This design was run with a modified .lib file in place of the original IHP SG13G2 PDK's. Gate delays, capacitances and power were changed (see the excerpt below), so these are not the results of the original IHP SG13G2. The PDK's .lef, .gds and wire RC files are unchanged.

--- config.mk ---
export PLATFORM = ihp-sg13g2
export DESIGN_NAME = ras_ctrl_flat
export DESIGN_NICKNAME = d
export VERILOG_FILES = /design/src/rtl/taiga_types.sv /design/src/rtl/ras_interface.sv /design/src/rtl/ras_op_decode.sv /design/src/rtl/ras_ctrl.sv /design/src/flat_wrapper.sv
export SDC_FILE = /design/constraint.sdc
export NUM_CORES = 1
export LEC_CHECK = 0
export BUFFER_PORTS_ARGS = -buffer_cell sg13g2_buf_4
export CORE_UTILIZATION = 32
export DETAILED_ROUTE_END_ITERATION = 16
export GPL_TIMING_DRIVEN = 0
export LIB_FILES = /design/modified/sg13g2_stdcell_typ_1p20V_25C.lib
export SLEW_MARGIN = 20
export SYNTH_ARGS = -nofsm -noshare
export SYNTH_HDL_FRONTEND = slang
export SYNTH_SLANG_ARGS = --single-unit
--- constraint.sdc ---
create_clock -name clk -period 1.7 [get_ports clk]
set_clock_uncertainty 0.05 [all_clocks]
set_input_delay 0.255 -clock clk [delete_from_list [all_inputs] [get_ports clk]]
set_output_delay 0.255 -clock clk [all_outputs]
set_load 0.005 [all_outputs]
--- src/rtl/taiga_types.sv ---
// rtl/taiga_types.sv - shared types and helpers for the fetch-stage return-address-stack logic
package taiga_types;

  localparam int MAX_IDS = 4;

  typedef enum logic [1:0] {RAS_NONE, RAS_PUSH, RAS_POP, RAS_POP_PUSH} ras_op_t;

  typedef enum logic [1:0] {RESET, RUN, RECOVER} ras_ctrl_state_t;

  function automatic logic is_link_reg(input logic [4:0] r);
    return (r == 5'd1) || (r == 5'd5);
  endfunction

endpackage

--- src/rtl/ras_interface.sv ---
// rtl/ras_interface.sv - command bundle between the RAS controller and the return-address stack
interface ras_interface;
  logic        push;
  logic        pop;
  logic [31:0] new_addr;
  logic        branch_fetched;
  logic        branch_retired;

  modport master (output push, pop, new_addr, branch_fetched, branch_retired);
  modport slave  (input  push, pop, new_addr, branch_fetched, branch_retired);
endinterface

--- src/rtl/ras_op_decode.sv ---
// rtl/ras_op_decode.sv - combinational mapping of a control-transfer instruction to its RAS operation
module ras_op_decode
  import taiga_types::*;
(
  input  logic       is_jal,
  input  logic       is_jalr,
  input  logic [4:0] rd,
  input  logic [4:0] rs1,
  output ras_op_t    op
);

  logic rd_link;
  logic rs1_link;

  assign rd_link  = is_link_reg(rd);
  assign rs1_link = is_link_reg(rs1);

  always_comb begin
    op = RAS_NONE;
    if (is_jal) begin
      if (rd_link) op = RAS_PUSH;
    end else if (is_jalr) begin
      unique case ({rd_link, rs1_link})
        2'b10:   op = RAS_PUSH;
        2'b01:   op = RAS_POP;
        // Same link register on both sides is a plain call (coroutine swap otherwise)
        2'b11:   op = (rd == rs1) ? RAS_PUSH : RAS_POP_PUSH;
        default: op = RAS_NONE;
      endcase
    end
  end

endmodule

--- src/rtl/ras_ctrl.sv ---
// rtl/ras_ctrl.sv - sequences RAS push/pop commands from fetch and bounds in-flight speculative branches
module ras_ctrl
  import taiga_types::*;
#(
  parameter int MAX_OUTSTANDING = MAX_IDS
) (
  input  logic                                   clk,
  input  logic                                   rst,
  input  logic                                   gc_fetch_flush,
  input  logic                                   fetch_valid,
  input  logic                                   fetch_is_jal,
  input  logic                                   fetch_is_jalr,
  input  logic                                   fetch_is_branch,
  input  logic                                   fetch_is_compressed,
  input  logic [4:0]                             fetch_rd,
  input  logic [4:0]                             fetch_rs1,
  input  logic [31:0]                            fetch_pc,
  input  logic                                   branch_retired,
  output logic                                   fetch_stall,
  ras_interface.master                           ras,
  output logic [$clog2(MAX_OUTSTANDING+1)-1:0]   outstanding
);

  localparam int CNT_W = $clog2(MAX_OUTSTANDING + 1);
  localparam logic [CNT_W-1:0] MAX_CNT = CNT_W'(MAX_OUTSTANDING);

  ras_ctrl_state_t state, next_state;
  ras_op_t         op;
  logic            accepted;
  logic            speculative;
  logic            spec_accept;
  logic            count_full;
  logic            op_push;
  logic            op_pop;
  logic [31:0]     push_addr;

  ras_op_decode u_decode (
    .is_jal  (fetch_is_jal),
    .is_jalr (fetch_is_jalr),
    .rd      (fetch_rd),
    .rs1     (fetch_rs1),
    .op      (op)
  );

  assign speculative = fetch_is_branch | fetch_is_jalr;
  // A retire this cycle frees a checkpoint slot in time for a new branch
  assign count_full  = (outstanding == MAX_CNT) & ~branch_retired;
  assign spec_accept = accepted & speculative;
  assign op_push     = (op == RAS_PUSH) | (op == RAS_POP_PUSH);
  assign op_pop      = (op == RAS_POP)  | (op == RAS_POP_PUSH);
  assign push_addr   = fetch_pc + (fetch_is_compressed ? 32'd2 : 32'd4);

  always_ff @(posedge clk) begin
    if (rst) state <= RESET;
    else     state <= next_state;
  end

  always_comb begin
    next_state  = state;
    fetch_stall = 1'b1;
    accepted    = 1'b0;
    unique case (state)
      RESET:   next_state = RUN;
      RUN: begin
        if (gc_fetch_flush) next_state = RECOVER;
        fetch_stall = count_full;
        accepted    = fetch_valid & ~count_full & ~gc_fetch_flush;
      end
      RECOVER: next_state = gc_fetch_flush ? RECOVER : RUN;
      default: next_state = RESET;
    endcase
  end

  always_ff @(posedge clk) begin
    if (rst) begin
      ras.push           <= 1'b0;
      ras.pop            <= 1'b0;
      ras.new_addr       <= 32'd0;
      ras.branch_fetched <= 1'b0;
      ras.branch_retired <= 1'b0;
    end else begin
      ras.push           <= accepted & op_push;
      ras.pop            <= accepted & op_pop;
      ras.branch_fetched <= spec_accept;
      ras.branch_retired <= branch_retired & ~gc_fetch_flush;
      if (accepted && op_push) ras.new_addr <= push_addr;
    end
  end

  // Flush drops every checkpoint, so retires reported alongside it are moot
  always_ff @(posedge clk) begin
    if (rst || gc_fetch_flush) begin
      outstanding <= '0;
    end else if (spec_accept && !branch_retired) begin
      outstanding <= outstanding + CNT_W'(1);
    end else if (!spec_accept && branch_retired && outstanding != '0) begin
      outstanding <= outstanding - CNT_W'(1);
    end
  end

  retire_underflow: assert property (@(posedge clk) disable iff (rst)
    (branch_retired && !gc_fetch_flush && !spec_accept) |-> (outstanding != '0));

endmodule

--- src/flat_wrapper.sv ---
// flat-port wrapper written by rule: the top's interface ports become plain ports
module ras_ctrl_flat import taiga_types::*;
#(
  parameter int MAX_OUTSTANDING = MAX_IDS
)
  (clk, rst, gc_fetch_flush, fetch_valid, fetch_is_jal, fetch_is_jalr, fetch_is_branch, fetch_is_compressed, fetch_rd, fetch_rs1, fetch_pc, branch_retired, fetch_stall, outstanding, ras_push, ras_pop, ras_new_addr, ras_branch_fetched, ras_branch_retired);
  ras_interface ras_i ();
  input  logic clk;
  input  logic rst;
  input  logic gc_fetch_flush;
  input  logic fetch_valid;
  input  logic fetch_is_jal;
  input  logic fetch_is_jalr;
  input  logic fetch_is_branch;
  input  logic fetch_is_compressed;
  input  logic [4:0] fetch_rd;
  input  logic [4:0] fetch_rs1;
  input  logic [31:0] fetch_pc;
  input  logic branch_retired;
  output logic fetch_stall;
  output logic [$clog2(MAX_OUTSTANDING+1)-1:0] outstanding;
  output wire logic [$bits(ras_i.push)-1:0] ras_push;
  output wire logic [$bits(ras_i.pop)-1:0] ras_pop;
  output wire logic [$bits(ras_i.new_addr)-1:0] ras_new_addr;
  output wire logic [$bits(ras_i.branch_fetched)-1:0] ras_branch_fetched;
  output wire logic [$bits(ras_i.branch_retired)-1:0] ras_branch_retired;
  assign ras_push = ras_i.push;
  assign ras_pop = ras_i.pop;
  assign ras_new_addr = ras_i.new_addr;
  assign ras_branch_fetched = ras_i.branch_fetched;
  assign ras_branch_retired = ras_i.branch_retired;
  ras_ctrl #(.MAX_OUTSTANDING(MAX_OUTSTANDING)) u_core (.clk(clk), .rst(rst), .gc_fetch_flush(gc_fetch_flush), .fetch_valid(fetch_valid), .fetch_is_jal(fetch_is_jal), .fetch_is_jalr(fetch_is_jalr), .fetch_is_branch(fetch_is_branch), .fetch_is_compressed(fetch_is_compressed), .fetch_rd(fetch_rd), .fetch_rs1(fetch_rs1), .fetch_pc(fetch_pc), .branch_retired(branch_retired), .fetch_stall(fetch_stall), .ras(ras_i), .outstanding(outstanding));
endmodule
--- ihp-sg13g2_excerpts/config.mk ---
# Excerpt of ihp-sg13g2/config.mk
# The design's config.mk overrides what is set with ?=.
export DONT_USE_CELLS += \
sg13g2_lgcp_1 \
sg13g2_sighold \
sg13g2_slgcp_1 \
sg13g2_dfrbp_2
export MIN_ROUTING_LAYER    ?= Metal2
export MAX_ROUTING_LAYER    ?= Metal5
--- ihp-sg13g2_excerpts/tech.lef ---
# Excerpt of ihp-sg13g2/lef/sg13g2_tech.lef
LAYER Metal2
  TYPE ROUTING ;
  DIRECTION VERTICAL ;
  PITCH 0.48 ;
  WIDTH 0.20 ;
END Metal2
LAYER Metal3
  TYPE ROUTING ;
  DIRECTION HORIZONTAL ;
  PITCH 0.42 ;
  WIDTH 0.20 ;
END Metal3
LAYER Metal4
  TYPE ROUTING ;
  DIRECTION VERTICAL ;
  PITCH 0.48 ;
  WIDTH 0.20 ;
END Metal4
LAYER Metal5
  TYPE ROUTING ;
  DIRECTION HORIZONTAL ;
  PITCH 0.42 ;
  WIDTH 0.20 ;
END Metal5
# Excerpt of ihp-sg13g2/lef/sg13g2_stdcell.lef
SITE CoreSite
  CLASS CORE ;
  SIZE 0.48 BY 3.78 ;
END CoreSite
--- ihp-sg13g2_excerpts/setRC.tcl ---
# Excerpt of ihp-sg13g2/setRC.tcl
# kohm/um and pF/um, for estimates until the routed wires are extracted.
set_layer_rc -layer Metal2 -resistance 2.53519E-03 -capacitance 1.69121E-04
set_layer_rc -layer Metal3 -resistance 1.54329E-03 -capacitance 1.82832E-04
set_layer_rc -layer Metal4 -resistance 6.31424E-04 -capacitance 1.66454E-04
set_layer_rc -layer Metal5 -resistance 6.84051E-04 -capacitance 8.57431E-05
set_wire_rc -signal -resistance 2.07259E-03 -capacitance 1.73072E-04
set_wire_rc -clock -resistance 2.48603E-03 -capacitance 1.44812E-04
--- ihp-sg13g2_excerpts/modified/cells.lib ---
/* modified .lib: these are not the original PDK's values */
/* Excerpt of the modified library that the flow read. It holds, for a selection of cell families,
   the type with the most total area after synthesis of the first run. It also covers part of the
   worst setup path after synthesis of the first run. Delay tables are given for some arcs of that
   path, cut to the rows and columns near its slews and loads. Of an arc's conditions, only those
   that set its delay on the path are kept. The other tables are samples, cut to their first index
   points. Everything else is left out. */
/* /design/modified/sg13g2_stdcell_typ_1p20V_25C.lib (modified) */
library (sg13g2_stdcell_typ_1p20V_25C) {
  delay_model : table_lookup;
  capacitive_load_unit (1,pf);
  leakage_power_unit : "1pW";
  time_unit : "1ns";
  voltage_unit : "1V";
  input_threshold_pct_fall : 50;
  input_threshold_pct_rise : 50;
  nom_voltage : 1.2;
  output_threshold_pct_fall : 50;
  output_threshold_pct_rise : 50;
  slew_lower_threshold_pct_fall : 20;
  slew_lower_threshold_pct_rise : 20;
  slew_upper_threshold_pct_fall : 80;
  slew_upper_threshold_pct_rise : 80;
  power_lut_template (POWER_7x7ds1) {
    variable_1 : input_transition_time;
    variable_2 : total_output_net_capacitance;
  }
  lu_table_template (TIMING_DELAY_7x7ds1) {
    variable_1 : input_net_transition;
    variable_2 : total_output_net_capacitance;
  }
  power_lut_template (passive_POWER_7x1ds1) {
    variable_1 : input_transition_time;
  }
  cell (sg13g2_a21oi_1) {
    area : 9.072;
    cell_leakage_power : 176.295;
    pin (Y) {
      direction : "output";
      function : "!((A1*A2)+B1)";
      max_capacitance : 0.3;
    }
    pin (A1) {
      direction : "input";
      capacitance : 0.00358656;
      rise_capacitance : 0.00355324;
      fall_capacitance : 0.00361988;
    }
    pin (A2) {
      direction : "input";
      capacitance : 0.00362889;
      rise_capacitance : 0.00368403;
      fall_capacitance : 0.00357376;
    }
    pin (B1) {
      direction : "input";
      capacitance : 0.00342517;
      rise_capacitance : 0.00350907;
      fall_capacitance : 0.00334127;
    }
  }
  cell (sg13g2_a21oi_2) {
    area : 14.5152;
    pin (Y) {
      direction : "output";
      function : "!((A1*A2)+B1)";
      max_capacitance : 0.6;
      timing () {
        related_pin : "A2";
        timing_sense : negative_unate;
        timing_type : combinational;
        cell_rise (TIMING_DELAY_7x7ds1) {
          index_1 ("0.0186, 0.0966, 0.174");
          index_2 ("0.001, 0.0468");
          values ( \
            "0.0515054, 0.18758", \
            "0.0793341, 0.221045", \
            "0.0954805, 0.249158" \
          );
        }
      }
    }
    pin (A1) {
      direction : "input";
      capacitance : 0.00691752;
      rise_capacitance : 0.00685215;
      fall_capacitance : 0.00698287;
    }
    pin (A2) {
      direction : "input";
      capacitance : 0.00723553;
      rise_capacitance : 0.00734392;
      fall_capacitance : 0.00712715;
    }
    pin (B1) {
      direction : "input";
      capacitance : 0.00671173;
      rise_capacitance : 0.00688016;
      fall_capacitance : 0.00654329;
    }
  }
  cell (sg13g2_and2_1) {
    area : 9.072;
    cell_leakage_power : 222.928;
    pin (X) {
      direction : "output";
      function : "(A*B)";
      max_capacitance : 0.3;
      timing () {
        related_pin : "A";
        timing_sense : positive_unate;
        timing_type : combinational;
        cell_rise (TIMING_DELAY_7x7ds1) {
          index_1 ("0.0186, 0.0966");
          index_2 ("0.001, 0.0234");
          values ( \
            "0.0815459, 0.166151", \
            "0.121139, 0.206941" \
          );
        }
      }
    }
    pin (A) {
      direction : "input";
      capacitance : 0.00277139;
      rise_capacitance : 0.00277336;
      fall_capacitance : 0.00276941;
    }
    pin (B) {
      direction : "input";
      capacitance : 0.00276437;
      rise_capacitance : 0.00282256;
      fall_capacitance : 0.00270619;
    }
  }
  cell (sg13g2_buf_8) {
    area : 23.5872;
    cell_leakage_power : 1350.75;
    pin (X) {
      direction : "output";
      function : "A";
      max_capacitance : 2.4;
      timing () {
        related_pin : "A";
        timing_sense : positive_unate;
        timing_type : combinational;
        cell_fall (TIMING_DELAY_7x7ds1) {
          index_1 ("0.0186, 0.0966");
          index_2 ("0.001, 0.1872");
          values ( \
            "0.0781706, 0.159444", \
            "0.124246, 0.207019" \
          );
        }
      }
    }
    pin (A) {
      direction : "input";
      capacitance : 0.0102789;
      rise_capacitance : 0.0104506;
      fall_capacitance : 0.0101073;
    }
  }
  cell (sg13g2_dfrbpq_1) {
    area : 48.9888;
    cell_leakage_power : 847.457;
    pin (Q) {
      direction : "output";
      function : "IQ";
      max_capacitance : 0.3;
      timing () {
        related_pin : "CLK";
        timing_sense : non_unate;
        timing_type : rising_edge;
        cell_rise (TIMING_DELAY_7x7ds1) {
          index_1 ("0.0186, 0.0966");
          index_2 ("0.001, 0.0234");
          values ( \
            "0.184448, 0.261436", \
            "0.228782, 0.306448" \
          );
        }
      }
    }
    pin (CLK) {
      direction : "input";
      capacitance : 0.00312974;
      rise_capacitance : 0.00335537;
      fall_capacitance : 0.0028665;
      internal_power () {
        rise_power (passive_POWER_7x1ds1) {
          index_1 ("0.0186, 0.0966");
          values ( \
            "0.00618621, 0.00596988" \
          );
        }
      }
    }
    pin (D) {
      direction : "input";
      capacitance : 0.00160417;
      rise_capacitance : 0.00159277;
      fall_capacitance : 0.00161558;
    }
    pin (RESET_B) {
      direction : "input";
      capacitance : 0.00574793;
      rise_capacitance : 0.00575915;
      fall_capacitance : 0.00573857;
    }
    ff (IQ,IQN) {
      clear : "RESET_B'";
      clocked_on : "CLK";
      next_state : "D";
    }
  }
  cell (sg13g2_inv_1) {
    area : 5.4432;
    cell_leakage_power : 120.966;
    pin (Y) {
      direction : "output";
      function : "!(A)";
      max_capacitance : 0.3;
      timing () {
        related_pin : "A";
        timing_sense : negative_unate;
        timing_type : combinational;
        cell_rise (TIMING_DELAY_7x7ds1) {
          index_1 ("0.0186, 0.0966, 0.174");
          index_2 ("0.001, 0.0234, 0.039");
          values ( \
            "0.0162461, 0.0670686, 0.101228", \
            "0.0314684, 0.100629, 0.13615", \
            "0.0390728, 0.127214, 0.166877" \
          );
        }
      }
    }
    pin (A) {
      direction : "input";
      capacitance : 0.00338359;
      rise_capacitance : 0.00344466;
      fall_capacitance : 0.00332254;
    }
  }
  cell (sg13g2_nand4_1) {
    area : 10.8864;
    cell_leakage_power : 148.346;
    pin (Y) {
      direction : "output";
      function : "!(A*B*C*D)";
      max_capacitance : 0.3;
      timing () {
        related_pin : "B";
        timing_sense : negative_unate;
        timing_type : combinational;
        cell_fall (TIMING_DELAY_7x7ds1) {
          index_1 ("0.0186, 0.0966");
          index_2 ("0.001, 0.0234");
          values ( \
            "0.0505685, 0.176931", \
            "0.0689442, 0.19967" \
          );
        }
      }
      internal_power () {
        related_pin : "D";
        rise_power (POWER_7x7ds1) {
          index_1 ("0.0186, 0.0966, 0.174");
          index_2 ("0.001, 0.0234, 0.039");
          values ( \
            "0.00152954, 0.00150497, 0.00150321", \
            "0.00139703, 0.00145045, 0.00141703", \
            "0.00141186, 0.00141397, 0.00143056" \
          );
        }
      }
    }
    pin (A) {
      direction : "input";
      capacitance : 0.00404815;
      rise_capacitance : 0.00409248;
      fall_capacitance : 0.00400381;
    }
    pin (B) {
      direction : "input";
      capacitance : 0.00424458;
      rise_capacitance : 0.00438084;
      fall_capacitance : 0.0041083;
    }
    pin (C) {
      direction : "input";
      capacitance : 0.00427099;
      rise_capacitance : 0.00442517;
      fall_capacitance : 0.00411681;
    }
    pin (D) {
      direction : "input";
      capacitance : 0.00422907;
      rise_capacitance : 0.00440099;
      fall_capacitance : 0.00405716;
    }
  }
  cell (sg13g2_nor2b_2) {
    area : 12.7008;
    pin (Y) {
      direction : "output";
      function : "!(A+!B_N)";
      max_capacitance : 0.6;
      timing () {
        related_pin : "B_N";
        timing_sense : positive_unate;
        timing_type : combinational;
        cell_fall (TIMING_DELAY_7x7ds1) {
          index_1 ("0.0186, 0.0966");
          index_2 ("0.001, 0.0468");
          values ( \
            "0.0826585, 0.153137", \
            "0.126071, 0.197788" \
          );
        }
      }
    }
    pin (A) {
      direction : "input";
      capacitance : 0.00527463;
      rise_capacitance : 0.00542002;
      fall_capacitance : 0.00512926;
    }
    pin (B_N) {
      direction : "input";
      capacitance : 0.00249284;
      rise_capacitance : 0.00253427;
      fall_capacitance : 0.00245141;
    }
  }
  cell (sg13g2_nor3_1) {
    area : 9.072;
    cell_leakage_power : 139.774;
    pin (Y) {
      direction : "output";
      function : "!(A+B+C)";
      max_capacitance : 0.3;
    }
    pin (A) {
      direction : "input";
      capacitance : 0.00280021;
      rise_capacitance : 0.00276222;
      fall_capacitance : 0.00283819;
    }
    pin (B) {
      direction : "input";
      capacitance : 0.0028107;
      rise_capacitance : 0.00280176;
      fall_capacitance : 0.00281965;
    }
    pin (C) {
      direction : "input";
      capacitance : 0.00269585;
      rise_capacitance : 0.00276785;
      fall_capacitance : 0.00262385;
    }
  }
  cell (sg13g2_o21ai_1) {
    area : 9.072;
    cell_leakage_power : 311.534;
    pin (Y) {
      direction : "output";
      function : "!((A1+A2)*B1)";
      max_capacitance : 0.3;
      timing () {
        related_pin : "A1";
        timing_sense : negative_unate;
        timing_type : combinational;
        cell_rise (TIMING_DELAY_7x7ds1) {
          index_1 ("0.0186, 0.0966");
          index_2 ("0.001, 0.0234, 0.039");
          values ( \
            "0.0721888, 0.241517, 0.357463", \
            "0.102976, 0.276515, 0.392766" \
          );
        }
      }
    }
    pin (A1) {
      direction : "input";
      capacitance : 0.00343898;
      rise_capacitance : 0.00353346;
      fall_capacitance : 0.0033445;
    }
    pin (A2) {
      direction : "input";
      capacitance : 0.00340741;
      rise_capacitance : 0.00359809;
      fall_capacitance : 0.00321673;
    }
    pin (B1) {
      direction : "input";
      capacitance : 0.00327382;
      rise_capacitance : 0.00336561;
      fall_capacitance : 0.00318203;
    }
  }
  cell (sg13g2_or4_1) {
    area : 14.5152;
    cell_leakage_power : 260.629;
    pin (X) {
      direction : "output";
      function : "(A+B+C+D)";
      max_capacitance : 0.3;
      timing () {
        related_pin : "A";
        timing_sense : positive_unate;
        timing_type : combinational;
        cell_rise (TIMING_DELAY_7x7ds1) {
          index_1 ("0.0186, 0.0966, 0.174");
          index_2 ("0.001, 0.0234, 0.039");
          values ( \
            "0.0547155, 0.111125, 0.146915", \
            "0.0896103, 0.145896, 0.181698", \
            "0.113723, 0.171009, 0.20668" \
          );
        }
      }
    }
    pin (A) {
      direction : "input";
      capacitance : 0.00295015;
      rise_capacitance : 0.00296516;
      fall_capacitance : 0.00293514;
    }
    pin (B) {
      direction : "input";
      capacitance : 0.00284675;
      rise_capacitance : 0.00288676;
      fall_capacitance : 0.00280675;
    }
    pin (C) {
      direction : "input";
      capacitance : 0.0028094;
      rise_capacitance : 0.00286752;
      fall_capacitance : 0.0027513;
    }
    pin (D) {
      direction : "input";
      capacitance : 0.00271581;
      rise_capacitance : 0.00283469;
      fall_capacitance : 0.00259693;
    }
  }
  cell (sg13g2_tiehi) {
    area : 7.2576;
    cell_leakage_power : 145.746;
    pin (L_HI) {
      direction : "output";
      function : "1";
    }
  }
  cell (sg13g2_xor2_1) {
    area : 14.5152;
    cell_leakage_power : 321.582;
    pin (X) {
      direction : "output";
      function : "(A^B)";
      max_capacitance : 0.3;
      timing () {
        related_pin : "B";
        timing_sense : positive_unate;
        timing_type : combinational;
        when : "!A";
        cell_fall (TIMING_DELAY_7x7ds1) {
          index_1 ("0.0186, 0.0966");
          index_2 ("0.001, 0.0234");
          values ( \
            "0.0712488, 0.124851", \
            "0.0987166, 0.15359" \
          );
        }
      }
      internal_power () {
        related_pin : "B";
        rise_power (POWER_7x7ds1) {
          index_1 ("0.0186, 0.0966, 0.174");
          index_2 ("0.001, 0.0234, 0.039");
          values ( \
            "0.00363656, 0.00342228, 0.0033115", \
            "0.00327993, 0.00325152, 0.00317994", \
            "0.00320027, 0.00321111, 0.00315858" \
          );
        }
      }
    }
    pin (A) {
      direction : "input";
      capacitance : 0.00545801;
      rise_capacitance : 0.00552297;
      fall_capacitance : 0.00539304;
    }
    pin (B) {
      direction : "input";
      capacitance : 0.00487883;
      rise_capacitance : 0.00495593;
      fall_capacitance : 0.00480173;
    }
  }
}
# results with the modified .lib
# [Use of the excerpt's cells after synthesis of the first run]
[synth_cells_by_type] cell="dfrbpq_1" n=41 area_um2=2008.5
[synth_cells_by_type] cell="xor2_1" n=19 area_um2=275.8
[synth_cells_by_type] cell="nand4_1" n=22 area_um2=239.5
[synth_cells_by_type] cell="o21ai_1" n=26 area_um2=235.9
[synth_cells_by_type] cell="a21oi_1" n=24 area_um2=217.7
[synth_cells_by_type] cell="nor3_1" n=20 area_um2=181.4
[synth_cells_by_type] cell="and2_1" n=9 area_um2=81.6
[synth_cells_by_type] cell="buf_8" n=3 area_um2=70.8
[synth_cells_by_type] cell="or4_1" n=4 area_um2=58.1
[synth_cells_by_type] cell="a21oi_2" n=3 area_um2=43.5
[synth_cells_by_type] cell="inv_1" n=8 area_um2=43.5
[synth_cells_by_type] cell="nor2b_2" n=1 area_um2=12.7
[synth_cells_by_type] cell="tiehi" n=1 area_um2=7.3
[synth_cells_by_type] cell="other types (20)" n=104 area_um2=1066.9
[synth_cells_by_type] cell="all cells" n=285 area_um2=4543.3

# [Slew, load and delay along the worst setup path after synthesis of the first run]
# No wires, ideal clock.
[synth_path_start] kind="input to register" port_arrival_ns=0.2550
[synth_path_arcs] cell="nor2b_2" pins="B_N->Y" edge_in_out="fall->fall" input_transition_ns=0.0000 fanout=1 output_load_pF=0.0101 arc_delay_ns=0.0863 t_out_ns=0.3413
[synth_path_arcs] cell="buf_8" pins="A->X" edge_in_out="fall->fall" input_transition_ns=0.0390 fanout=8 output_load_pF=0.0318 arc_delay_ns=0.1037 t_out_ns=0.4450
[synth_path_arcs] cell="nor4_2" pins="B->Y" edge_in_out="fall->rise" input_transition_ns=0.0348 fanout=4 output_load_pF=0.0236 arc_delay_ns=0.2919 t_out_ns=0.7369
[synth_path_arcs] cell="buf_8" pins="A->X" edge_in_out="rise->rise" input_transition_ns=0.3052 fanout=10 output_load_pF=0.0418 arc_delay_ns=0.2056 t_out_ns=0.9424
[synth_path_arcs] cell="nand4_1" pins="B->Y" edge_in_out="rise->fall" input_transition_ns=0.0574 fanout=1 output_load_pF=0.0048 arc_delay_ns=0.0815 t_out_ns=1.0239
[synth_path_arcs] cell="xor2_1" pins="B->X" edge_in_out="fall->fall" input_transition_ns=0.0739 fanout=1 output_load_pF=0.0071 arc_delay_ns=0.1056 t_out_ns=1.1296
[synth_path_arcs] cell="a21oi_2" pins="A2->Y" edge_in_out="fall->rise" input_transition_ns=0.0615 fanout=1 output_load_pF=0.0016 arc_delay_ns=0.0686 t_out_ns=1.1982
[synth_path_end] arrival_ns=1.1982 required_ns=1.5038 slack_ns=0.3056

# results with the modified .lib
==> out/metrics.csv, run 1 <==
metric;value;unit
outcome;finished, final reports clean;
port-buffer-count;90;
drive_gt1_share;28.7;%
cp.required;1820;ps
dp_hpwl;9260;µm
cts_made_buffers;9;
cp_top_family;buffers and inverters;
p_per_area;195;nW/µm²
initial_core_util;32.7;%
synth_flop_cell;dfrbpq_1;
grt_pass1_vias;2610;
clock-root-buffer;buf_4;
ir_worst_vdd;3850;µV
multi_input_area;2310;µm²
drv_fanout;0;
totalWireLength;11100;µm
io_pins;91;
rrSetupSlack;110;ps
path_clk_slew;60;ps
synthTopCellsByArea;dfrbpq_1 (44%), xor2_1 (6.1%), nand4_1 (5.3%);
ys_top_cells_by_count;dfrbpq_1 (41), o21ai_1 (26), a21oi_1 (24), nand4_1 (22), nor3_1 (20);
setup_ws;107;ps
core;13900;µm²
antennaDiodeCount;0;
die_h;154;µm
synth.avg_cell_area;15.9;µm²
n_tap_cell;0;
grt_pass1_wl;17200;µm
fmax;628;MHz
fin_crit_sh;93.7;%
cts_tree;done;
wl_metal2;5740;µm
p_seq_share;57.9;%
wl_metal3;5080;µm
start_kind;flip-flop;
relSlewSlack;83.0;%
path_common_cell;buf_4;
leakage;1200;nW
report.final.hold_viol_count;0;
dpl_cell_area;6260;µm²
final_area;6510;µm²
vias_per_cell;5.51;
swShare;28.3;%
antenna_found_initial;0;
grt_max_degree;9;
dr.pass1.iters;4;
path_class;flip-flop to flip-flop;
crit_path_max_incr_delay;320;ps
die_w;154;µm
worst_path_max_delay_cell;dfrbpq_1;
finalCriticalPeriod;1590;ps
synthMostInstantiatedCell;dfrbpq_1;
num_vias;2479;
clkLatencyLatePin;310;ps
path_cells;nand2b_1 -> nor3_1 -> nor3_2 -> buf_2 -> buf_8 -> buf_4 -> buf_4 -> o21ai_1 -> a21oi_2;
ys_seq_area_share;44.2;%
htree_levels;3;
final_antenna_net_count;0;
wl_metal4;229;µm
worst_pin_slew;426;ps
dieArea;23800;µm²
yosysUniqueCellTypes;33;
syn_inst;285;
post_drt_wl_per_cell;24.6;µm
cap_violations;0;
p_clk_share;29.7;%
yosys_register_bits;41;
cts.sinks;41;
area_growth;43.3;%
final-setup-viol-count;0;
grt_usage;6.50;%
rows;31;
cp-end-kind;flip-flop;
critical_path_buf_inv_count;4;
drt_iter0_markers;162;
cp_max_fo;8;
combinationalPowerShare;12.4;%
hp-class;input pin to flip-flop;
netSwitchingPower;0.000360;W
gp_congestion;0.527;
yosysWarnings;1;
timing.hold.ws;74.0;ps
ff_latch_area;2010;µm²
nFillCells;843;
overflow;0;
synth_top_area_share;44.2;%
yosysTopAreaCell;dfrbpq_1;
pre_cts_ws;-394;ps
syn_area;4540;µm²
final_nets;496;
arrival;1720;ps
drv_slew;0;
power.internal;0.000909;W
utilization;46.8;%
drcViolationCount;0;
cts.path.max_buffers;2;
-- final cells by class --
cell class,count,area share [%]
multi-input combinational,220,35.5
clock inverter,7,0.585
inverter,8,0.669
tie,41,4.57
buffer,15,2.87
timing repair buffer,109,22.9
sequential,41,30.9
clock buffer,9,2.01
-- placed cells by master, fill, tap and decap left out, drive strengths merged, types with 7 or more instances in the layout --
cell / n
and3: 7
buf: 133
nor3: 21
nand3: 10
dfrbpq: 41
nand2: 16
nor4: 9
xor2: 19
tiehi: 41
o21ai: 26
a21oi: 27
nand4: 22
inv: 15
and2: 9
nor2: 18
-- what timing repair did --
action	4_1_cts	5_1_grt
setup buffers	1	2
pin swaps	0	1
hold buffers	0	0
setup endpoints to repair	30	27
gates resized for setup	10	6
-- registers in the layout, summed over array words and instances (netlist names) --
signal / cells
u_core.outstanding: 3
u_core.ras.branch_fetched: 1
u_core.ras.branch_retired: 1
u_core.ras.new_addr: 32
u_core.ras.pop: 1
u_core.ras.push: 1
u_core.state: 2
-- per-stage QoR --
stage | instances | total power [W] | setup TNS (ps)
after floorplan | 325 | 0.000814 | 0
after global placement | 415 | 0.000897 | 0
after detailed placement | 431 | 0.000902 | -9270
after CTS | 448 | 0.00129 | 0
after global routing | 450 | 0.00135 | -7.35
final | 450 | 0.00127 | 0
-- power groups by stage --
stage	registers, W	clock network (W)	logic, W
global route	0.000734	0.000441	0.000176
global placement	0.000747	0	0.000150
CTS	0.000734	0.000396	0.000156
detailed placement	0.000747	0	0.000155
finish	0.000735	0.000377	0.000157
floorplan	0.000747	0	0.0000676
-- layer usage --
metal | vias to the layer above | global-route usage, % | part of all wire, %
Metal4 | 0 | 0 | 2.1
Metal3 | 44 | 10.6 | 46
Metal1 | 1343 | - | -
Metal2 | 1092 | 16.1 | 52
Metal5 | - | 0 | 0
-- path summary, 6_finish.rpt --
kind | endpoint | start | depth (start not counted)
max | u_core.ras.new_addr[28] | u_core.outstanding[2] | 9
min | u_core.ras.new_addr[0] | fetch_pc[0] | 3
max reg2reg | u_core.ras.new_addr[28] | u_core.outstanding[2] | 9
min reg2reg | u_core.ras.new_addr[31] | u_core.ras.new_addr[31] | 2
-- tightest hold or removal path: cells and delay by family --
family	cells	cell delay, ps
simple gates	1	20
buf+inv	1	70
compound gates	1	50
-- cell families (layout without fill, tap and decap cells) --
kind of cell	after synthesis	count (layout)	share of synthesized area, %
DFF	41	41	44.2
xor gates and xnor gates	25	25	7.99
and+or+nand+nor	138	138	30.4
AOI/OAI and AO/OA	57	57	12.1
buffers and inverters	23	148	5.07
other	1	41	0.160
(Power assumes the default switching activity.)
==> run 2, diff against run 1 <==
--- a/config.mk
+++ b/config.mk
@@ -8,9 +8,10 @@
 export BUFFER_PORTS_ARGS = -buffer_cell sg13g2_buf_4
 export CORE_UTILIZATION = 32
 export DETAILED_ROUTE_END_ITERATION = 16
-export GPL_TIMING_DRIVEN = 0
+export GPL_TIMING_DRIVEN = 1
 export LIB_FILES = /design/modified/sg13g2_stdcell_typ_1p20V_25C.lib
 export SLEW_MARGIN = 20
 export SYNTH_ARGS = -nofsm -noshare
 export SYNTH_HDL_FRONTEND = slang
+export SYNTH_HIERARCHICAL = 1
 export SYNTH_SLANG_ARGS = --single-unit
# results with the modified .lib
==> run 2 against run 1 <==
Net effect:
- global-route usage is 0.46 points lower
- hold slack better by 2.7 ps
- total power decreased by 2.1%
- register-to-register slack improved by 20 ps
- flip-flop and latch count did not move
- combinational power shrank 12%
- synthesized area down 6.8%
- routed wire length fell by 12%
- largest cell class unchanged
==> out/metrics.csv, run 2 <==
metric;value;unit;change
yosysWarnings;5;;was 1
dieArea;22500;µm²;was 23800 µm²
synthTopCellsByArea;dfrbpq_1 (47%), xor2_1 (5.8%), nor2_1 (5.5%);;was dfrbpq_1 (44%), xor2_1 (6.1%), nand4_1 (5.3%)
grt_usage;6.04;%;was 6.50%
cts_made_buffers;9;;unchanged
top_register;u_core/ras.new_addr;;was u_core.ras.new_addr
yosysTopAreaCell;dfrbpq_1;;unchanged
worstHoldStart;branch_retired;;was fetch_pc[0]
outcome;finished, final reports clean;;unchanged
cp.required;1770;ps;was 1820 ps
drv_slew;0;;unchanged
hp-class;input pin to flip-flop;;unchanged
cap_violations;0;;unchanged
synth.avg_cell_area;15.6;µm²;was 15.9 µm²
clkLatencyLatePin;300;ps;was 310 ps
yosys_register_bits;41;;unchanged
post_drt_wl_per_cell;22.1;µm;was 24.6 µm
synthMostInstantiatedCell;dfrbpq_1;;unchanged
cp_max_fo;6;;was 8
synth_flop_cell;dfrbpq_1;;unchanged
final-setup-viol-count;0;;unchanged
timing.rr.start;u_core/state[0];;was u_core.outstanding[2]
final_nets;486;;was 496
cp_top_family;simple AND/OR/NAND/NOR gates;;was buffers and inverters
cts_tree;done;;unchanged
htree_levels;3;;unchanged
critical_path_buf_inv_count;0;;was 4
finalCriticalPeriod;1580;ps;was 1590 ps
clock-root-buffer;buf_4;;unchanged
antennaDiodeCount;0;;unchanged
relSlewSlack;84.6;%;was 83.0%
area_growth;47.0;%;was 43.3%
final_cell_count_no_fill;440;;was 450
path_class;flip-flop to flip-flop;;unchanged
cts.path.max_buffers;2;;unchanged
die_w;150;µm;was 154 µm
cts_setup_buffers;0;;was 1
antenna_found_initial;0;;unchanged
final_antenna_net_count;0;;unchanged
p_per_area;200;nW/µm²;was 195 nW/µm²
rr_worst_depth;6;;was 9
die_h;150;µm;was 154 µm
worst_path_max_delay_cell;o21ai_1;;was dfrbpq_1
syn_area;4230;µm²;was 4540 µm²
n_tap_cell;0;;unchanged
worst_pin_slew;385;ps;was 426 ps
crit_path_max_incr_delay;310;ps;was 320 ps
dp_hpwl;8240;µm;was 9260 µm
timing.hold.ws;76.7;ps;was 74.0 ps
num_vias;2291;;was 2479
port-buffer-count;90;;unchanged
fin_crit_sh;92.7;%;was 93.7%
utilization;47.9;%;was 46.8%
r2r_end;u_core/outstanding[2];;was u_core.ras.new_addr[28]
path_clk_slew;60;ps;about the same
min_path_cells;3;;unchanged
whs_endpoint;u_core/ras.branch_retired;;was u_core.ras.new_addr[0]
io_pins;91;;unchanged
ir_worst_vdd;1710;µV;was 3850 µV
totalWireLength;9730;µm;was 11100 µm
initial_core_util;32.6;%;was 32.7%
start_kind;flip-flop;;unchanged
synth_top_area_share;47.4;%;was 44.2%
grt_pass1_wl;15200;µm;was 17200 µm
overflow;0;;unchanged
leakage;1090;nW;was 1200 nW
final_cell_mix;buf_4 (102), dfrbpq_1 (41), tiehi (41);;was buf_4 (106), tiehi (41), dfrbpq_1 (40)
top_regs;u_core/ras.new_addr: 32 flops, u_core/outstanding: 3 flops, u_core/state: 2 flops;;was u_core.ras.new_addr: 32 flops, u_core.outstanding: 3 flops, u_core.state: 2 flops
arrival;1650;ps;was 1720 ps
fin_tns_setup;0;ps;unchanged
cts.sinks;41;;unchanged
ys_seq_area_share;47.4;%;was 44.2%
core;13000;µm²;was 13900 µm²
ys_top_cells_by_count;dfrbpq_1 (41), nor2_1 (32), o21ai_1 (23), a21oi_1 (22), nor3_1 (22);;was dfrbpq_1 (41), o21ai_1 (26), a21oi_1 (24), nand4_1 (22), nor3_1 (20)
grt_pass1_vias;2356;;was 2610
drv_fanout;0;;unchanged
drt_iter0_markers;142;;was 162
path_cells;nor2b_1 -> nand3b_1 -> o21ai_1 -> o21ai_1 -> nor2b_1 -> nor4_1;;was nand2b_1 -> nor3_1 -> nor3_2 -> buf_2 -> buf_8 -> buf_4 -> buf_4 -> o21ai_1 -> a21oi_2
rrSetupSlack;120;ps;was 110 ps
grt_max_degree;9;;unchanged
syn_inst;271;;was 285
dr.pass1.iters;4;;unchanged
rows;30;;was 31
gp_congestion;0.505;;was 0.527
yosysUniqueCellTypes;30;;was 33
drcViolationCount;0;;unchanged
fmax;635;MHz;was 628 MHz
final_common_cell;buf_4;;unchanged
drive_gt1_share;26.4;%;was 28.7%
vias_per_cell;5.21;;was 5.51
dpl.cell_count;424;;was 431
largest_register_ff_count;32;;unchanged
report.final.hold_viol_count;0;;unchanged
cp-end-kind;flip-flop;;unchanged
-- run 2: metrics by stage --
| stage | setup WS, ps | total power, W | cell area [µm²] |
|---|---|---|---|
| final | 125 | 0.00124 | 6230 |
| after global routing | -8.46 | 0.00132 | 6230 |
| after CTS | 25.3 | 0.00126 | 6210 |
| after detailed placement | -69.7 | 0.000884 | 6040 |
| after global placement | -30.7 | 0.000881 | 6040 |
| after floorplan | 58.9 | 0.000801 | 4530 |
-- run 2: final cells by class --
cell class | count | area, µm²
inverters | 10 | 56.2
clock buffers | 9 | 131
clock inverters | 7 | 38.1
fillers | 786 | 6780
multi-input cells | 206 | 2060
flip-flops and latches | 41 | 2010
tie cells | 41 | 298
repair buffers | 126 | 1630
-- run 2: cells by family after synthesis --
family          share of synthesized area [%]
compound gates                           10.5
xor+xnor                                 9.60
flops                                    47.4
other cells                             0.171
buf+inv                                  4.03
simple gates                             28.2
-- run 2: worst max path at each step --
stage                                from                       to  slack, ps  cells past startpoint
after global placement        fetch_rd[0]  u_core/ras.new_addr[15]        -30                     10
after detailed placement      fetch_rd[0]   u_core/ras.new_addr[9]        -70                     10
after CTS                 u_core/state[0]   u_core/ras.new_addr[9]         30                      7
after floorplan              fetch_pc[12]  u_core/ras.new_addr[21]         60                      8
after global routing      u_core/state[0]  u_core/ras.new_addr[11]         -8                      7
final                     u_core/state[0]    u_core/outstanding[2]        120                      6
-- run 2: timing repair --
action / in CTS / in global routing
hold buffers: 0 / 0
resized for setup: 0 / 3
endpoints found under the setup margin: 0 / 22
-- run 2: worst min-delay path: stages --
cell and delay (ps):
buf_4 80, inv_1 30, nor2_1 30
-- run 2: routing by layer --
| metal | global-route usage, % | wire length (µm) | vias to the layer above |
|---|---|---|---|
| Metal5 | 0 | 0 | - |
| Metal4 | 0 | 174 | 0 |
| Metal3 | 9.58 | 4290 | 22 |
| Metal2 | 15.2 | 5270 | 1013 |
| Metal1 | - | - | 1256 |
-- run 2: power by group --
part / internal [W] / switching, W
Combinational: 0.0000543 / 0.0000836
Clock: 0.000119 / 0.000251
Sequential: 0.000731 / 0.00000381
==> run 3, diff against run 2 <==
--- a/config.mk
+++ b/config.mk
@@ -10,6 +10,7 @@
 export DETAILED_ROUTE_END_ITERATION = 16
 export GPL_TIMING_DRIVEN = 1
 export LIB_FILES = /design/modified/sg13g2_stdcell_typ_1p20V_25C.lib
+export PLACE_DENSITY = 0.6
 export SLEW_MARGIN = 20
 export SYNTH_ARGS = -nofsm -noshare
 export SYNTH_HDL_FRONTEND = slang
# results with the modified .lib
==> run 3 against run 2 <==
Net effect:
- die area is the same
- total power increased by 1.3%
- hold slack worse by 18 ps
- critical endpoint is now u_core/ras.new_addr[18]
- largest power group unchanged
==> out/metrics.csv, run 3 (synthesized netlist as in run 2, its figures left out) <==
metric;value;unit;change
outcome;finished, final reports clean;;unchanged
rows;30;;unchanged
drt_iter0_markers;121;;was 142
drv_fanout;0;;unchanged
fin_crit_sh;92.4;%;was 92.7%
wl_metal4;75;µm;was 174 µm
cp.required;1820;ps;was 1770 ps
initial_core_util;32.6;%;unchanged
worst_pin_slew;275;ps;was 385 ps
timing.hold.ws;58.3;ps;was 76.7 ps
p_seq_share;58.3;%;was 59.1%
cts_made_buffers;9;;unchanged
report.final.hold_viol_count;0;;unchanged
final_cell_mix;buf_4 (101), dfrbpq_1 (41), tiehi (41);;was buf_4 (102), dfrbpq_1 (41), tiehi (41)
cts_tree;done;;unchanged
path_clk_slew;60;ps;about the same
p_clk_share;30.7;%;was 29.8%
leakage;1070;nW;was 1090 nW
top_register;u_core/ras.new_addr;;unchanged
io_pins;91;;unchanged
vias_per_cell;5.13;;was 5.21
dr.pass1.iters;4;;unchanged
post_drt_wl_per_cell;22.5;µm;was 22.1 µm
final_area;6310;µm²;was 6230 µm²
drv_slew;0;;unchanged
drive_gt1_share;27.3;%;was 26.4%
netSwitchingPower;0.000354;W;was 0.000338 W
nFillCells;811;;was 786
die_w;150;µm;unchanged
grt_usage;6.20;%;was 6.04%
die_h;150;µm;unchanged
swShare;28.1;%;was 27.2%
rsz0062_at_grt;no;;
hp-class;input pin to flip-flop;;unchanged
clock-root-buffer;buf_4;;unchanged
final_nets;489;;was 486
antennaDiodeCount;0;;unchanged
totalWireLength;9980;µm;was 9730 µm
start_kind;flip-flop;;unchanged
ir_worst_vdd;2060;µV;was 1710 µV
arrival;1690;ps;was 1650 ps
grt_pass1_vias;2385;;was 2356
p_per_area;200;nW/µm²;about the same
final_common_cell;buf_4;;unchanged
setup_ws;129;ps;was 125 ps
top_regs;u_core/ras.new_addr: 32 flops, u_core/outstanding: 3 flops, u_core/state: 2 flops;;unchanged
pre_cts_ws;-269;ps;was -69.7 ps
dieArea;22500;µm²;unchanged
largest_register_ff_count;32;;unchanged
final-setup-viol-count;0;;unchanged
grt_max_degree;9;;unchanged
fin_tns_setup;0;ps;unchanged
combinationalPowerShare;11.0;%;was 11.1%
wl_metal2;5550;µm;was 5270 µm
utilization;48.5;%;was 47.9%
overflow;0;;unchanged
num_vias;2273;;was 2291
clkLatencyLatePin;320;ps;was 300 ps
cap_violations;0;;unchanged
path_class;flip-flop to flip-flop;;unchanged
cts.sinks;41;;unchanged
dp_hpwl;8250;µm;was 8240 µm
grt_pass1_wl;15500;µm;was 15200 µm
core;13000;µm²;unchanged
n_tap_cell;0;;unchanged
port-buffer-count;90;;unchanged
antenna_found_initial;0;;unchanged
power.internal;0.000904;W;about the same
cts.path.max_buffers;2;;unchanged
dpl_cell_area;6070;µm²;was 6040 µm²
final_antenna_net_count;0;;unchanged
wl_metal3;4350;µm;was 4290 µm
min_path_cells;2;;was 3
cp-end-kind;flip-flop;;unchanged
rr_worst_depth;8;;was 6
gp_congestion;0.519;;was 0.505
fmax;637;MHz;was 635 MHz
relSlewSlack;89.0;%;was 84.6%
htree_levels;3;;unchanged
cts_hold_buffers;0;;unchanged
drcViolationCount;0;;unchanged
finalCriticalPeriod;1570;ps;was 1580 ps
cp_max_fo;8;;was 6
area_growth;49.0;%;was 47.0%
==> run 3: cell count changes in the layout (fill, tap and decap cells not counted) <==
cell | before | now
nor4_1 | 2 | 1
nor3_1 | 20 | 19
nor4_2 | 2 | 3
buf_2 | 5 | 6
buf_4 | 102 | 101
nor3_2 | 2 | 3
buf_8 | 2 | 5
==> run 3: final cells by class <==
type                            instances  area [µm²]  area share, %
Sequential cell                        41        2010           31.8
Clock inverter                          7        38.1          0.604
Timing Repair Buffer                  129        1700           26.9
Inverter                               10        56.2          0.892
Tie cell                               41         298           4.72
Clock buffer                            9         131           2.07
Multi-Input combinational cell        206        2080           33.0
==> run 3: per-stage QoR <==
step                      std cells  power (W)
after detailed placement        423   0.000883
after global routing            443    0.00134
after floorplan                 311   0.000801
final                           443    0.00126
after CTS                       439    0.00128
after global placement          422   0.000881
==> run 3: final timing paths <==
path / from / end / slack, ps
setup / recovery: u_core/state[0] / u_core/ras.new_addr[18] / 130
hold / removal: rst / u_core/state[0] / 60
setup reg to reg: u_core/state[0] / u_core/ras.new_addr[18] / 130
hold reg to reg: u_core/ras.new_addr[2] / u_core/ras.new_addr[2] / 300
==> run 3: what timing repair did <==
action                                 in CTS  in global routing
gates resized for setup                     2                  4
pin swaps                                   0                  2
setup buffers                               0                  4
endpoints found under the hold margin       0                  0
setup endpoints to repair                   5                  8
==> run 3: routing by layer <==
metal   share of wire, %  GRT usage (%)  vias up
Metal2                56           15.8      982
Metal3                44           9.69       25
Metal5                 0              0        -
Metal1                 -              -     1266
Metal4              0.75              0        0
==> run 3: power by group through the flow <==
stage / registers [W] / clock network (W) / logic [W]
floorplan: 0.000747 / 0 / 0.0000548
global placement: 0.000747 / 0 / 0.000134
detailed placement: 0.000747 / 0 / 0.000136
CTS: 0.000734 / 0.000406 / 0.000137
global route: 0.000733 / 0.000453 / 0.000156
finish: 0.000734 / 0.000386 / 0.000139
==> run 3: critical path, stage by stage (launching register included) <==
cell and delay, ps:
dfrbpq_1 260, nor2b_1 180, nand3b_1 170, nor3_2 150, buf_4 190, buf_8 110, buf_2 150, o21ai_1 80
a21oi_1 80
